`src/rtl/seq_signed_divider.sv`:
```
`default_nettype none
// ============================================================================
// Module      : seq_signed_divider
// Description : Multi-cycle signed integer divider. Radix-2 restoring
//               division on operand magnitudes, then sign correction.
//               start/busy/done handshake, constant WIDTH+1 cycle latency.
// Revision    : 1.0 - initial release
// ============================================================================
module seq_signed_divider #(
    parameter int WIDTH = 32
) (
    input  logic             clk,
    input  logic             rst_n,
    input  logic             start,
    input  logic [WIDTH-1:0] A,
    input  logic [WIDTH-1:0] B,
    output logic             busy,
    output logic             done,
    output logic [WIDTH-1:0] Q,
    output logic [WIDTH-1:0] R,
    output logic             div_by_zero,
    output logic             overflow
);

    localparam int                 c_CNT_W    = (WIDTH > 2) ? $clog2(WIDTH) : 1;
    localparam logic [c_CNT_W-1:0] c_LAST     = c_CNT_W'(WIDTH - 1);
    localparam logic [WIDTH-1:0]   c_MOST_NEG = {1'b1, {(WIDTH-1){1'b0}}};

    typedef enum logic [1:0] {
        S_IDLE = 2'd0,
        S_CALC = 2'd1,
        S_FIX  = 2'd2
    } state_t;

    state_t             state_q;
    logic [c_CNT_W-1:0] count_q;
    logic [WIDTH-1:0]   a_q;
    logic [WIDTH-1:0]   b_q;
    logic [WIDTH-1:0]   absb_q;
    logic [WIDTH-1:0]   quo_q;
    // One bit wider than the operands so a dividend magnitude of 2^(WIDTH-1)
    // never loses its top bit while being shifted in.
    logic [WIDTH:0]     rem_q;
    logic               sign_q_q;
    logic               sign_r_q;

    logic [WIDTH-1:0]   absa_d;
    logic [WIDTH-1:0]   absb_d;
    logic [WIDTH+1:0]   trial_d;
    logic [WIDTH:0]     rem_d;
    logic [WIDTH-1:0]   quo_d;
    logic [WIDTH-1:0]   rem_mag_d;
    logic [WIDTH-1:0]   q_fix_d;
    logic [WIDTH-1:0]   r_fix_d;
    logic               dbz_d;
    logic               ovf_d;

    // Operand magnitudes, one restoring step, and the sign-corrected result.
    always_comb begin
        // The most-negative value negates to itself, which read as unsigned
        // is exactly its magnitude 2^(WIDTH-1).
        absa_d = A[WIDTH-1] ? -A : A;
        absb_d = B[WIDTH-1] ? -B : B;

        // Shift {rem,quo} left by one and trial-subtract |B|; the extra top
        // bit of the difference is the borrow that says "restore".
        trial_d = {rem_q, quo_q[WIDTH-1]} - {2'b00, absb_q};
        if (!trial_d[WIDTH+1]) begin
            rem_d = trial_d[WIDTH:0];
            quo_d = {quo_q[WIDTH-2:0], 1'b1};
        end else begin
            rem_d = {rem_q[WIDTH-1:0], quo_q[WIDTH-1]};
            quo_d = {quo_q[WIDTH-2:0], 1'b0};
        end

        // The final remainder is below |B| <= 2^(WIDTH-1), so WIDTH bits hold it.
        rem_mag_d = rem_q[WIDTH-1:0];
        dbz_d     = (b_q == '0);
        ovf_d     = !dbz_d && (a_q == c_MOST_NEG) && (b_q == '1);

        if (dbz_d) begin
            q_fix_d = '1;
            r_fix_d = a_q;
        end else if (ovf_d) begin
            q_fix_d = c_MOST_NEG;
            r_fix_d = '0;
        end else begin
            q_fix_d = sign_q_q ? -quo_q : quo_q;
            r_fix_d = sign_r_q ? -rem_mag_d : rem_mag_d;
        end
    end

    // Control FSM plus datapath registers and registered outputs.
    always_ff @(posedge clk or negedge rst_n) begin
        if (!rst_n) begin
            state_q     <= S_IDLE;
            count_q     <= '0;
            a_q         <= '0;
            b_q         <= '0;
            absb_q      <= '0;
            quo_q       <= '0;
            rem_q       <= '0;
            sign_q_q    <= 1'b0;
            sign_r_q    <= 1'b0;
            busy        <= 1'b0;
            done        <= 1'b0;
            Q           <= '0;
            R           <= '0;
            div_by_zero <= 1'b0;
            overflow    <= 1'b0;
        end else begin
            done <= 1'b0;
            case (state_q)
                S_IDLE: begin
                    if (start) begin
                        a_q      <= A;
                        b_q      <= B;
                        absb_q   <= absb_d;
                        quo_q    <= absa_d;
                        rem_q    <= '0;
                        sign_q_q <= A[WIDTH-1] ^ B[WIDTH-1];
                        sign_r_q <= A[WIDTH-1];
                        count_q  <= '0;
                        busy     <= 1'b1;
                        state_q  <= S_CALC;
                    end
                end
                S_CALC: begin
                    rem_q   <= rem_d;
                    quo_q   <= quo_d;
                    count_q <= count_q + c_CNT_W'(1);
                    if (count_q == c_LAST) begin
                        state_q <= S_FIX;
                    end
                end
                S_FIX: begin
                    Q           <= q_fix_d;
                    R           <= r_fix_d;
                    div_by_zero <= dbz_d;
                    overflow    <= ovf_d;
                    done        <= 1'b1;
                    busy        <= 1'b0;
                    state_q     <= S_IDLE;
                end
                default: begin
                    state_q <= S_IDLE;
                end
            endcase
        end
    end

endmodule
`default_nettype wire

```
`config.mk`:
```
export PLATFORM = asap7
export DESIGN_NAME = seq_signed_divider
export DESIGN_NICKNAME = d
export VERILOG_FILES = /design/src/rtl/seq_signed_divider.sv
export SDC_FILE = /design/constraint.sdc
export NUM_CORES = 1
export LEC_CHECK = 0
export BUFFER_PORTS_ARGS = -buffer_cell BUFx3_ASAP7_75t_R
export CORE_AREA = 1 1 25.5 25.7
export CORNER = TC
export DETAILED_ROUTE_END_ITERATION = 10
export DIE_AREA = 0 0 26.5 26.7
export GPL_TIMING_DRIVEN = 0
export SKIP_LAST_GASP = 1
export SYNTH_ARGS = -nofsm -noshare
export SYNTH_HDL_FRONTEND = slang
export SYNTH_SLANG_ARGS = --single-unit
```
`constraint.sdc`:
```
# times in ps, capacitances in fF
create_clock -name clk -period 650 [get_ports clk]
set_clock_uncertainty 5 [all_clocks]
set_input_delay 32.5 -clock clk [delete_from_list [all_inputs] [get_ports clk]]
set_output_delay 32.5 -clock clk [all_outputs]
set_load 10 [all_outputs]
```
Word level (Yosys, flattened, before mapping)
Index checks and enable logic that the tools add are counted.
{"block": "classes", "addsub": 6, "n_eq_ne": 7, "n_mux": 22, "bitwise_logic": 1, "reduce_logical": 11}
{"op": "$mux 32", "n": 9}
{"op": "$neg 32->32", "n": 4}
{"op": "$mux 33", "n": 2}
{"op": "$pmux 33 s2", "n": 1}
{"op": "$eq 32x32->1 const B", "n": 2}
{"op": "$pmux 32 s2", "n": 1}
{"op": "$sub 34x32->34", "n": 1}
{"op": "$logic_not 32->1", "n": 1}
{"op": "$pmux 5 s2", "n": 1}
{"op": "$reduce_and 2->1", "n": 4}
{"op": "$add 5x1->5 const B", "n": 1}
{"op": "$eq 5x5->1 const B", "n": 1}
{"op": "$mux 5", "n": 1}
{"op": "$mux 2", "n": 2}
{"op": "$ne 2x2->1 const B", "n": 2}
{"op": "$pmux 2 s2", "n": 1}
{"op": "$reduce_bool 2->1", "n": 2}
{"op": "$mux 1", "n": 3}
{"op": "$eq 2x1->1 const B", "n": 1}
{"op": "$eq 2x2->1 const B", "n": 1}
{"op": "$logic_and 1x1->1", "n": 2}
{"op": "$logic_not 2->1", "n": 1}
{"op": "$pmux 1 s2", "n": 1}
{"op": "$logic_not 1->1", "n": 1}
{"op": "$xor 1x1->1", "n": 1}
{"block": "word_totals", "ff_bits": 238, "inputBits": 67, "out_inout_bits": 68, "wordCells": 62}

Logic depth before layout (Yosys ltp)
Gate-level depths: netlist (run 1).
{"block": "logic_depth", "ltp_word": 6, "depth_mapped": 13, "mapped_depth_nobuf": 12}

Worst setup path after synthesis (run 1)
Ideal clock, no wire load.
{"block": "synth_path", "path_type": "in2reg", "from": "input B[4]", "to": "register absb_q[30]", "setup_ps": 8.4, "arrival_time_ps": 499.5, "required_ps": 636.6, "path_slack_ps": 137.1, "stages": 10, "n_path_buf": 0, "cell_sequence": "OR5x1 OR5x1 OR5x1 OR5x1 OR4x1 OR4x1 OR5x1 NAND2x1 XNOR2x2 OA21x2"}
{"block": "synth_via", "elab_chain_cells": 2}
{"item": "from (decl)", "line": "16", "text": "input logic [WIDTH-1:0] B,"}
{"item": "$neg 32->32", "line": "63", "text": "absb_d = B[WIDTH-1] ? -B : B;"}
{"item": "$mux 32", "line": "63"}
{"item": "to (signal assigned)", "line": "118", "text": "absb_q <= absb_d;"}
{"item": "to (decl)", "line": "39", "text": "logic [WIDTH-1:0] absb_q;"}
No other way between the ends.
A chain may end at the register's enable or synchronous reset.

==> impl_results.md, run 1 <==
- Status: finished, final reports clean
- Startpoint Class: register
- DR iter-0 viols: 439
- Reg power frac: 30.2%
- TritonCTS clock tree: built
- DP HPWL: 5038 um
- Final Hold Viols: 0
- Final wirelength: 6439 um
- R2R Setup Slk: 94 ps
- Maximum VDD drop: 2688 uV
- Worst hold slack: 0.5438 ps
- Most common cell after layout, fill and taps aside: BUFx2
- CP top delay family: simple AND/OR/NAND/NOR gates
- Register area: 89.46 um^2
- Part of the power in the clock network: 13.1%
- Sinks on Clock Net: 236
- Max-Cap Viols: 0
- CP max stage cell: DFFASRHQNx1
- Design area: 278.5 um^2
- DIE AREA: 707.6 um^2
- First-pass GRT wire length: 9505 um
- Comb power frac: 56.8%
- Share of cells above drive strength 1: 39.88%
- Power per cell area: 10180 nW/um^2
- Reg clk slew, reported paths: 22 ps
- Crit. path cell count: 13
- # rows: 91
- Final Slew Violations: 0
- Clock Root Buffer: BUFx8
- Net Sw Power: 1.154 mW
- CP max FO: 10
- GR Util M2: 24.46%
- Slew @ Worst Pin: 236.9 ps
- Global placement routability congestion: 0.5849
- Layout Nets: 2252
- Worst hold path startpoint: A[3]
- Max Clock Freq: 1.799 GHz
- Final core occ: 46.33%
- DRC: 0
- GRT Total Usage: 10.78%
- R2r worst-path depth: 13
- Via count: 18280
- RSZ-0062 raised after global routing: no
- Placed Instance Area: 259.2 um^2
- M3 Use GR: 23.59%
- R2r endpoint: quo_q[0]
- Multi-input logic area: 126.5 um^2
- Final std cells w/o fill: 2376
- Chip width: 26.50 um
- Final period util: 85.54%
- Cell Count Post-Placement: 2180
- Final antenna diode count: 0
- Setup Buffers After CTS: 0
- M4 Use GR: 2.384%
- Largest net degree at the start of global routing: 87
- Total power draw: 2.835 mW
- CTS H-tree lvls: 1
- CTS Hold Bufs: 166
- Final worst setup slack: 94.01 ps
- Core Footprint: 601.0 um^2
- Cell variety after synth: 38
- Clock Latency Late Sink: 88 ps
- Sw Share: 40.70%
- Synth Area per Inst: 0.1419 um^2
- Vias per inst: 7.693
- Synthesized netlist cell count: 1628
- Worst slack, placed: 88.78 ps
- Tmin final: 556.0 ps
- Final ANT Viol Nets: 0
- WHS Path Cells: 4
- Synth warnings: 1
- Crit Path Class: register to register
- Critical Path RT: 709 ps
- Hold Path End: a_q[3]
- Grt total ovfl: 0
- Int Power: 1.681 mW
- I/O Buffers: 133
- Crit-path cells: INVx1 > AND2x2 > FAx1 > AO21x1 > AO211x2 > NAND2x1 > AOI21x1 > AOI211x1 > OR3x1 > BUFx2 > NAND2x1 > AND2x2 > AO221x1
- Setup TNS: 0 ps
- Netlist Area Pre-Place: 231.0 um^2
- Slew HR: 25.95%
- Max clock buf depth: 3
- Flops & latches, synth: 236
- HP Class: input pin to register
- TritonCTS buffer count: 16
- DR pass1 iterations: 4
- Die Y: 26.70 um
- Layout area overhead: 20.53%
- CP max stage delay: 77 ps
- Initial core utilization: 38.44%
- Commonest non-fill, non-tap cells in the layout: BUFx2, DFFASRHQNx1, TIEHIx1
- Routed wire per std cell: 2.710 um
- Critical Path AT: 615 ps
- Fill cell count: 3105
- Busiest layer in global routing: M2
- Reg2reg start: b_q[0]
- Seq/Total Area, Yosys: 38.72%
- Count of buffer and inverter cells on the critical path: 2
- Vias in the first global route: 16380
- IO Pins: 135
- Nature of the critical path endpoint: register
- Final setup viols: 0
- Leakage: 211.3 nW
layer usage:
layer / vias up / routed length, um
M1: 6587 / -
M2: 10430 / 2305
M3: 1125 / 3308
M4: 133 / 655
M5: 6 / 168
M6: 2 / 1
M7: - / 0
power by group through the flow:
stage / clock network, mW / logic, mW / registers [mW]
6_report: 0.371 / 1.61 / 0.855
3_3_place_gp: 0 / 1.54 / 0.862
4_1_cts: 0.373 / 1.60 / 0.853
3_5_place_dp: 0 / 1.55 / 0.860
2_1_floorplan: 0 / 1.33 / 0.815
5_1_grt: 0.387 / 1.67 / 0.867
synthesized netlist by cell type:
| library cell | instances | share of area (%) |
|---|---|---|
| INVx1 | 177 | 3.4 |
| AO32x1 | 40 | 2.0 |
| AO222x2 | 4 | 0.30 |
| OA211x2 | 16 | 0.81 |
| OA31x2 | 4 | 0.38 |
| DFFASRHQNx1 | 236 | 39 |
| TIEHIx1 | 1 | 0.019 |
| AOI21x1 | 11 | 0.56 |
| NAND2x1 | 55 | 2.1 |
| OR4x1 | 13 | 0.57 |
| FAx1 | 1 | 0.088 |
| NOR2x1 | 87 | 3.3 |
| OA222x2 | 23 | 1.7 |
| XNOR2x2 | 159 | 11 |
| AO31x2 | 2 | 0.20 |
| AOI221x1 | 1 | 0.088 |
| OA21x2 | 69 | 3.0 |
| AND5x1 | 12 | 0.61 |
| OAI22x1 | 2 | 0.13 |
| AND4x1 | 28 | 1.2 |
| AO21x1 | 172 | 6.5 |
| NOR3x1 | 1 | 0.069 |
| AO211x2 | 1 | 0.10 |
| MAJx2 | 16 | 0.91 |
| AOI22x1 | 5 | 0.32 |
| NAND3x1 | 2 | 0.14 |
| AND3x1 | 63 | 2.4 |
| AND2x2 | 95 | 3.6 |
| XOR2x2 | 26 | 1.8 |
| OR2x2 | 27 | 1.0 |
| AO22x1 | 14 | 0.80 |
| OR3x1 | 41 | 1.6 |
| BUFx2 | 100 | 3.2 |
| OAI21x1 | 36 | 1.8 |
| OR5x1 | 12 | 0.61 |
| AOI211x1 | 11 | 0.83 |
| OA22x2 | 2 | 0.13 |
| AO221x1 | 63 | 4.0 |
registers in the layout, summed over array words and instances, names as in the netlist:
register     cells
b_q             32
R               32
busy             1
rem_q           33
sign_q_q         1
quo_q           32
a_q             32
div_by_zero      1
Q               32
absb_q          31
overflow         1
state_q          2
done             1
count_q          5
worst register-to-register path, delay by kind of cell, from the launching register on:
family / cells / stage delay, ps
fa+ha+maj: 1 / 30
simple gates: 5 / 185
compound gates: 5 / 168
buf+inv: 2 / 69
flops: 1 / 77
worst max-delay path by stage:
stage / from / to / slack, ps
floorplan: B[4] / absb_q[30] / 137
global placement: B[4] / absb_q[30] / 90
detailed placement: B[4] / absb_q[30] / 89
CTS: b_q[0] / quo_q[0] / 102
global route: b_q[0] / quo_q[0] / 81
finish: b_q[0] / quo_q[0] / 94
cells by family (layout without fill, tap and decap cells):
family          after synthesis  after routing  share of synthesized area (%)
other cells                   1            236                        0.01893
fa+ha+maj                    17             17                         0.9971
xor+xnor                    185            185                          12.84
compound gates              476            476                          23.75
simple gates                436            436                          17.17
flops                       236            236                          38.72
buf+inv                     277            608                          6.506
area by class of cell:
cell class | instances | share of cell area (%)
Multi-Input combinational cell | 1114 | 45.42
Sequential cell | 236 | 32.13
Timing Repair Buffer | 303 | 8.958
Tie cell | 236 | 3.707
Inverter | 177 | 2.780
Buffer | 100 | 2.618
Clock buffer | 24 | 2.246
Tap cell | 182 | 1.906
Clock inverter | 4 | 0.2356
No activity file was read; power rests on OpenSTA's default activity.
==> inputs of run 2 (changes only) <==
==> constraint.sdc (replaced) <==
# times in ps, capacitances in fF
create_clock -name clk -period 490 [get_ports clk]
set_clock_uncertainty 5 [all_clocks]
set_input_delay 24.5 -clock clk [delete_from_list [all_inputs] [get_ports clk]]
set_output_delay 24.5 -clock clk [all_outputs]
set_load 10 [all_outputs]
==> run 2 against run 1 <==
Effect of this change:
- hold slack gained 3.3 ps
- utilization is 0.51 points higher
- sequential share of layout area shrank 0.35 points
- register-to-register slack worse by 83 ps
- flip-flop and latch count unchanged
- final cell count is 2.0% higher
- critical path depth did not move
- combinational power is 35% higher
- total power grew 33%
- via count rose by 1.4%
- critical path type is now input pin to register
- critical endpoint is now absb_q[31]
- largest power group unchanged
==> impl_results.md, run 2 (synthesized netlist as in run 1, its figures left out) <==
- Final Hold Viols: 0 (unchanged)
- R2r worst-path depth: 10 (-3)
- Design area: 281.6 um^2 (+1.1%)
- Startpoint Class: input pin
- Final period util: 98.24%
- Nature of the critical path endpoint: register
- Final setup viols: 0 (unchanged)
- Layout Nets: 2299 (+2.1%)
- Vias per inst: 7.646 (-0.61%)
- DRC: 0 (unchanged)
- Slew @ Worst Pin: 258.3 ps (+21.31 ps)
- Final core occ: 46.85% (+0.51 points)
- Worst hold slack: 3.828 ps (+3.284 ps)
- R2R Setup Slk: 11 ps (-83 ps)
- Via count: 18530 (+1.4%)
- Crit Path Class: input pin to register
- IO Pins: 135 (unchanged)
- Maximum VDD drop: 3525 uV (+31%)
- Routed wire per std cell: 2.708 um (about the same)
- Grt total ovfl: 0 (unchanged)
- TritonCTS clock tree: built
- Layout area overhead: 21.87%
- Reg2reg start: rem_q[0]
- Core Footprint: 601.0 um^2 (unchanged)
- Clock Latency Late Sink: 88 ps (about the same)
- Leakage: 215.4 nW (+1.9%)
- R2r endpoint: R[29]
- Slew HR: 19.30% (-6.7 points)
- Crit path from: B[4]
- DR pass1 iterations: 4 (unchanged)
- Commonest non-fill, non-tap cells in the layout: BUFx2, DFFASRHQNx1, TIEHIx1
- HP Class: input pin to register
- Biggest register: rem_q
- Initial core utilization: 38.44% (unchanged)
- CP max stage delay: 63 ps (-14 ps)
- Power per cell area: 13420 nW/um^2 (+32%)
- Most common cell after layout, fill and taps aside: BUFx2
- Status: finished, final reports clean
- Final wirelength: 6561 um (+1.9%)
- Share of cells above drive strength 1: 41.41% (+1.5 points)
- Crit path top cell by count: OR5x1
- GRT Total Usage: 10.98% (+0.20 points)
- Placed Instance Area: 259.2 um^2 (unchanged)
- Critical Path AT: 542 ps (-73 ps)
- CP max stage cell: OR5x1
- Sinks on Clock Net: 236 (unchanged)
- Routed wl M3: 3383 um (+2.3%)
- Routed length on M4: 638 um (-2.6%)
- DP HPWL: 5046 um (+0.17%)
- Wl on M2: 2371 um (+2.9%)
- TritonCTS buffer count: 16 (unchanged)
- Die Y: 26.70 um (unchanged)
- Max-Cap Viols: 0 (unchanged)
- CP endpoint: absb_q[31]
- DIE AREA: 707.6 um^2 (unchanged)
- Tmin final: 481.4 ps
- Final Slew Violations: 0 (unchanged)
- Vias in the first global route: 16690 (+1.9%)
- Global placement routability congestion: 0.5881 (+0.55%)
- CP max FO: 5 (-5)
- Clock Root Buffer: BUFx8
- Reg clk slew, reported paths: 19 ps (-3 ps)
- RSZ-0062 raised after global routing: yes
- Critical Path RT: 551 ps (-159 ps)
- Largest net degree at the start of global routing: 89 (+2.3%)
- Max FFs per register: 33 (unchanged)
- First-pass GRT wire length: 9671 um (+1.7%)
- Final ANT Viol Nets: 0 (unchanged)
- Chip width: 26.50 um (unchanged)
- CTS H-tree lvls: 1 (unchanged)
- Final antenna diode count: 0 (unchanged)
- Max clock buf depth: 3 (unchanged)
- I/O Buffers: 133 (unchanged)
- DR iter-0 viols: 450 (+2.5%)
- Max Clock Freq: 2.077 GHz
- Crit-path cells: BUFx2 > BUFx3 > OR5x1 > OR5x1 > OR5x1 > OR5x1 > OR4x1 > OR4x1 > OR5x1 > OR3x1 > BUFx2 > OAI21x1 > BUFx2
- # rows: 91 (unchanged)
[run 2: what timing repair did]
| action | in CTS | in global routing |
|---|---|---|
| pin swaps | 2 | 1 |
| setup buffers | 5 | 4 |
| hold endpoints to repair | 202 | 4 |
| hold buffers | 202 | 4 |
| setup endpoints to repair | 39 | 38 |
[run 2: metrics by stage]
stage,setup slack [ps],cells,TNS (ps),power [mW]
after CTS,0.6114,2415,0,3.764
after global routing,-1.624,2423,-1.624,3.898
after global placement,-51.24,2178,-971.2,3.180
after detailed placement,-53.74,2180,-1062,3.197
final,8.646,2423,0,3.779
after floorplan,3.043,1863,0,2.843
[run 2: worst max-delay path, delay by kind of cell]
kind	cells	cell delay (ps)
buffers and inverters	4	75
AOI/OAI and AO/OA	1	7
and+or+nand+nor	8	432
[run 2: how the worst min path moves through the flow]
stage / startpoint / end / slack (ps) / cells after the start
after floorplan: rst_n / Q[0] / -2 / 0
after global placement: B[21] / b_q[21] / 46 / 2
after detailed placement: rst_n / Q[11] / 36 / 1
after CTS: B[29] / absb_q[29] / 0.2 / 4
after global routing: B[29] / absb_q[29] / 0.7 / 4
final: A[21] / quo_q[21] / 4 / 5
[run 2: power breakdown]
part / internal [mW] / switching, mW
logic: 1.13 / 1.05
clock network: 0.243 / 0.227
registers: 0.860 / 0.269
[run 2: layer usage]
layer	vias up	GRT usage [%]	share of wire [%]
M3	1142	24.06	52
M4	132	2.209	9.7
M6	0	0	0
M1	6681	-	-
M7	-	0	0
M5	0	1.938	2.6
M2	10570	24.94	36
[run 2: cell type report]
type	instances	area, um^2
Buffer	100	7.348
Clock buffer	20	5.468
Clock inverter	8	0.7727
Fill cell	3104	319.5
Inverter	177	7.742
Multi-Input combinational cell	1114	126.6
Sequential cell	236	89.46
Tap cell	182	5.307
Tie cell	236	10.32
Timing Repair Buffer	350	28.50
==> inputs of run 3 (changes only) <==
--- a/config.mk
+++ b/config.mk
@@ -5,11 +5,12 @@
 export SDC_FILE = /design/constraint.sdc
 export NUM_CORES = 1
 export LEC_CHECK = 0
+export ABC_AREA = 1
 export BUFFER_PORTS_ARGS = -buffer_cell BUFx3_ASAP7_75t_R
-export CORE_AREA = 1 1 25.5 25.7
+export CORE_AREA = 1 1 26.9 27.1
 export CORNER = TC
 export DETAILED_ROUTE_END_ITERATION = 10
-export DIE_AREA = 0 0 26.5 26.7
+export DIE_AREA = 0 0 27.9 28.1
 export GPL_TIMING_DRIVEN = 0
 export SKIP_LAST_GASP = 1
 export SYNTH_ARGS = -nofsm -noshare
==> run 3 against run 2 <==
Effect of this change:
- combinational power increased by 57%
- non-clock buffer count decreased by 34
- hold slack got worse by 0.55 ps
- synthesized area increased by 12%
- critical path depth decreased by 1
- critical endpoint is now rem_q[26]
- sequential power increased by 18%
- largest cell class unchanged
- wire length increased by 13%
- via count increased by 9.9%
==> impl_results.md, run 3 <==
- Status: finished, final reports clean
- Synth top area cells: DFFASRHQNx1, AO21x1, OAI21x1
- Final Hold Viols: 0 (unchanged)
- IO Pins: 135 (unchanged)
- First-pass GRT wire length: 10800 um (+12%)
- Vias per inst: 7.163 (-6.3%)
- Startpoint Class: register
- Routed wire per std cell: 2.599 um (-4.0%)
- R2r endpoint: rem_q[26]
- Max clock buf depth: 3 (unchanged)
- Synth warnings: 1 (unchanged)
- Reg2reg start: quo_q[31]
- Worst slack, placed: 25.62 ps (+79.36 ps)
- Biggest register: rem_q
- CP max FO: 10 (+5)
- Final worst setup slack: 18.32 ps (+9.678 ps)
- Wl on M2: 2782 um (+17%)
- Clock Latency Late Sink: 87 ps (-2 ps)
- Final period util: 96.26% (-2.0 points)
- Final Slew Violations: 0 (unchanged)
- Crit Path Class: register to register
- Slew HR: 38.60% (+19 points)
- Synth top cells by count: INVx1, AO21x1, DFFASRHQNx1
- Synth area leader: DFFASRHQNx1
- Commonest non-fill, non-tap cells in the layout: INVx1, BUFx2, AO21x1
- Global placement routability congestion: 0.5890 (+0.15%)
- R2r worst-path depth: 12 (+2)
- Share of cells above drive strength 1: 29.64% (-12 points)
- Routed wl M3: 3825 um (+13%)
- Clock Root Buffer: BUFx8
- Reg clk slew, reported paths: 17 ps (-3 ps)
- Final setup viols: 0 (unchanged)
- Most common cell after layout, fill and taps aside: INVx1
- Worst hold path startpoint: A[2]
- Routed length on M4: 632 um (-0.94%)
- Netlist Area Pre-Place: 257.9 um^2 (+12%)
- Fraction of registers with async set/reset: 100.0% (unchanged)
- WHS Path Cells: 5 (unchanged)
- DP HPWL: 5894 um (+17%)
- DIE AREA: 784.0 um^2 (+11%)
- Layout area overhead: 19.62%
- Vias in the first global route: 18190 (+9.0%)
- Most frequent cell after synthesis: INVx1
- Maximum VDD drop: 4827 uV (+37%)
- Final core occ: 46.02% (-0.83 points)
- HP Class: input pin to register
- Core Footprint: 670.4 um^2 (+12%)
- Slew @ Worst Pin: 196.5 ps (-61.79 ps)
- Final ANT Viol Nets: 0 (unchanged)
- Synthesized netlist cell count: 2007 (+23%)
- DR pass1 iterations: 4 (unchanged)
- Seq/Total Area, Yosys: 34.69% (-4.0 points)
- Die Y: 28.10 um (+5.2%)
- Cell variety after synth: 40 (+5.3%)
- Nature of the critical path endpoint: register
- DR iter-0 viols: 416 (-7.6%)
- Final antenna diode count: 0 (unchanged)
- R2R Setup Slk: 18 ps (+7 ps)
- TritonCTS buffer count: 16 (unchanged)
- Area fraction of the dominant cell type after synthesis: 34.69% (-4.0 points)
- Max Clock Freq: 2.120 GHz (+2.1%)
- Critical Path RT: 548 ps (-2 ps)
- Initial core utilization: 38.47% (about the same)
- Power per cell area: 16950 nW/um^2 (+26%)
- Grt total ovfl: 0 (unchanged)
- Max FFs per register: 33 (unchanged)
- CTS H-tree lvls: 1 (unchanged)
- Flops & latches, synth: 236 (unchanged)
- Synth Area per Inst: 0.1285 um^2 (-9.4%)
- Most used DFF post-synth: DFFASRHQNx1
- Hold Path End: quo_q[2]
- Layout Nets: 2659 (+16%)
- Setup TNS: 0 ps (unchanged)
- Largest net degree at the start of global routing: 86 (-3.4%)
- DRC: 0 (unchanged)
- Final wirelength: 7386 um (+13%)
- Max-Cap Viols: 0 (unchanged)
- Crit path from: quo_q[31]
- Sinks on Clock Net: 236 (unchanged)
- TritonCTS clock tree: built
- # rows: 96 (+5.5%)
- Via count: 20360 (+9.9%)
- GRT Total Usage: 11.12% (+0.14 points)
- I/O Buffers: 132 (-0.75%)
- Critical Path AT: 530 ps (-12 ps)
- Leakage: 212.6 nW (-1.3%)
- Tmin final: 471.7 ps (-9.678 ps)
- Chip width: 27.90 um (+5.3%)
- RSZ-0062 raised after global routing: no
==> run 3: area by class of cell <==
class	count	area, um^2
Fill cell	3563	361.9
Multi-Input combinational cell	1402	149.2
Sequential cell	236	89.46
Timing Repair Buffer	331	27.00
Inverter	283	12.52
Tie cell	236	10.32
Tap cell	241	7.028
Buffer	85	6.736
Clock buffer	24	5.963
Clock inverter	4	0.3353
==> run 3: what timing repair did <==
item                                   4_1_cts  5_1_grt
hold buffers                               191        4
endpoints found under the hold margin      201        3
setup endpoints to repair                    0       22
setup buffers                                0        2
==> run 3: how the worst max path moves through the flow <==
stage               slack (ps)         to
finish                      18  rem_q[26]
global route                 4  rem_q[26]
CTS                         18  rem_q[26]
detailed placement          26  rem_q[27]
global placement            28  rem_q[31]
floorplan                   96   rem_q[1]
==> run 3: through the flow <==
step	std cells	power (mW)	area (um^2)	hold WS (ps)
final	2842	5.230	308.5	3.281
after global routing	2842	5.418	308.5	0.01264
after CTS	2836	5.222	308.1	0.002102
after detailed placement	2617	4.665	287.7	36.25
after global placement	2615	4.639	286.8	44.68
after floorplan	2242	4.129	268.2	-1.663
==> run 3: metal layers <==
| layer | part of all wire [%] | GRT usage [%] |
|---|---|---|
| M2 | 38 | 26.53 |
| M3 | 52 | 24.09 |
| M4 | 8.6 | 1.859 |
| M5 | 1.9 | 1.338 |
| M6 | 0.014 | 0 |
| M7 | 0 | 0 |
==> run 3: where the power goes <==
group / switching (mW) / internal [mW] / total, mW / leakage, nW
logic: 1.91 / 1.52 / 3.43 / 162
clock network: 0.217 / 0.255 / 0.472 / 9.49
registers: 0.360 / 0.970 / 1.33 / 41.2
==> run 3: critical path, cell delays in order, from the launching register on <==
cell         delay [ps]
DFFASRHQNx1          71
INVx1                38
NOR2x1               32
FAx1                 48
AOI21x1              36
OAI21x1              33
AOI21x1              23
OAI21x1              33
NOR3x1               32
NOR2x2               26
BUFx6f               30
NOR2x1               18
OAI21x1              14
==> run 3: cell families (layout without fill, tap and decap cells) <==
logic type                 Yosys count  after routing  synth area share [%]
and+or+nand+nor                    659            659                 24.10
AOI/OAI and AO/OA                  615            615                 25.77
buffers and inverters              368            727                 7.467
DFF                                236            236                 34.69
xor gates and xnor gates           124            124                 7.733
adders and majority gates            4              4                0.2318
other                                1            236               0.01696
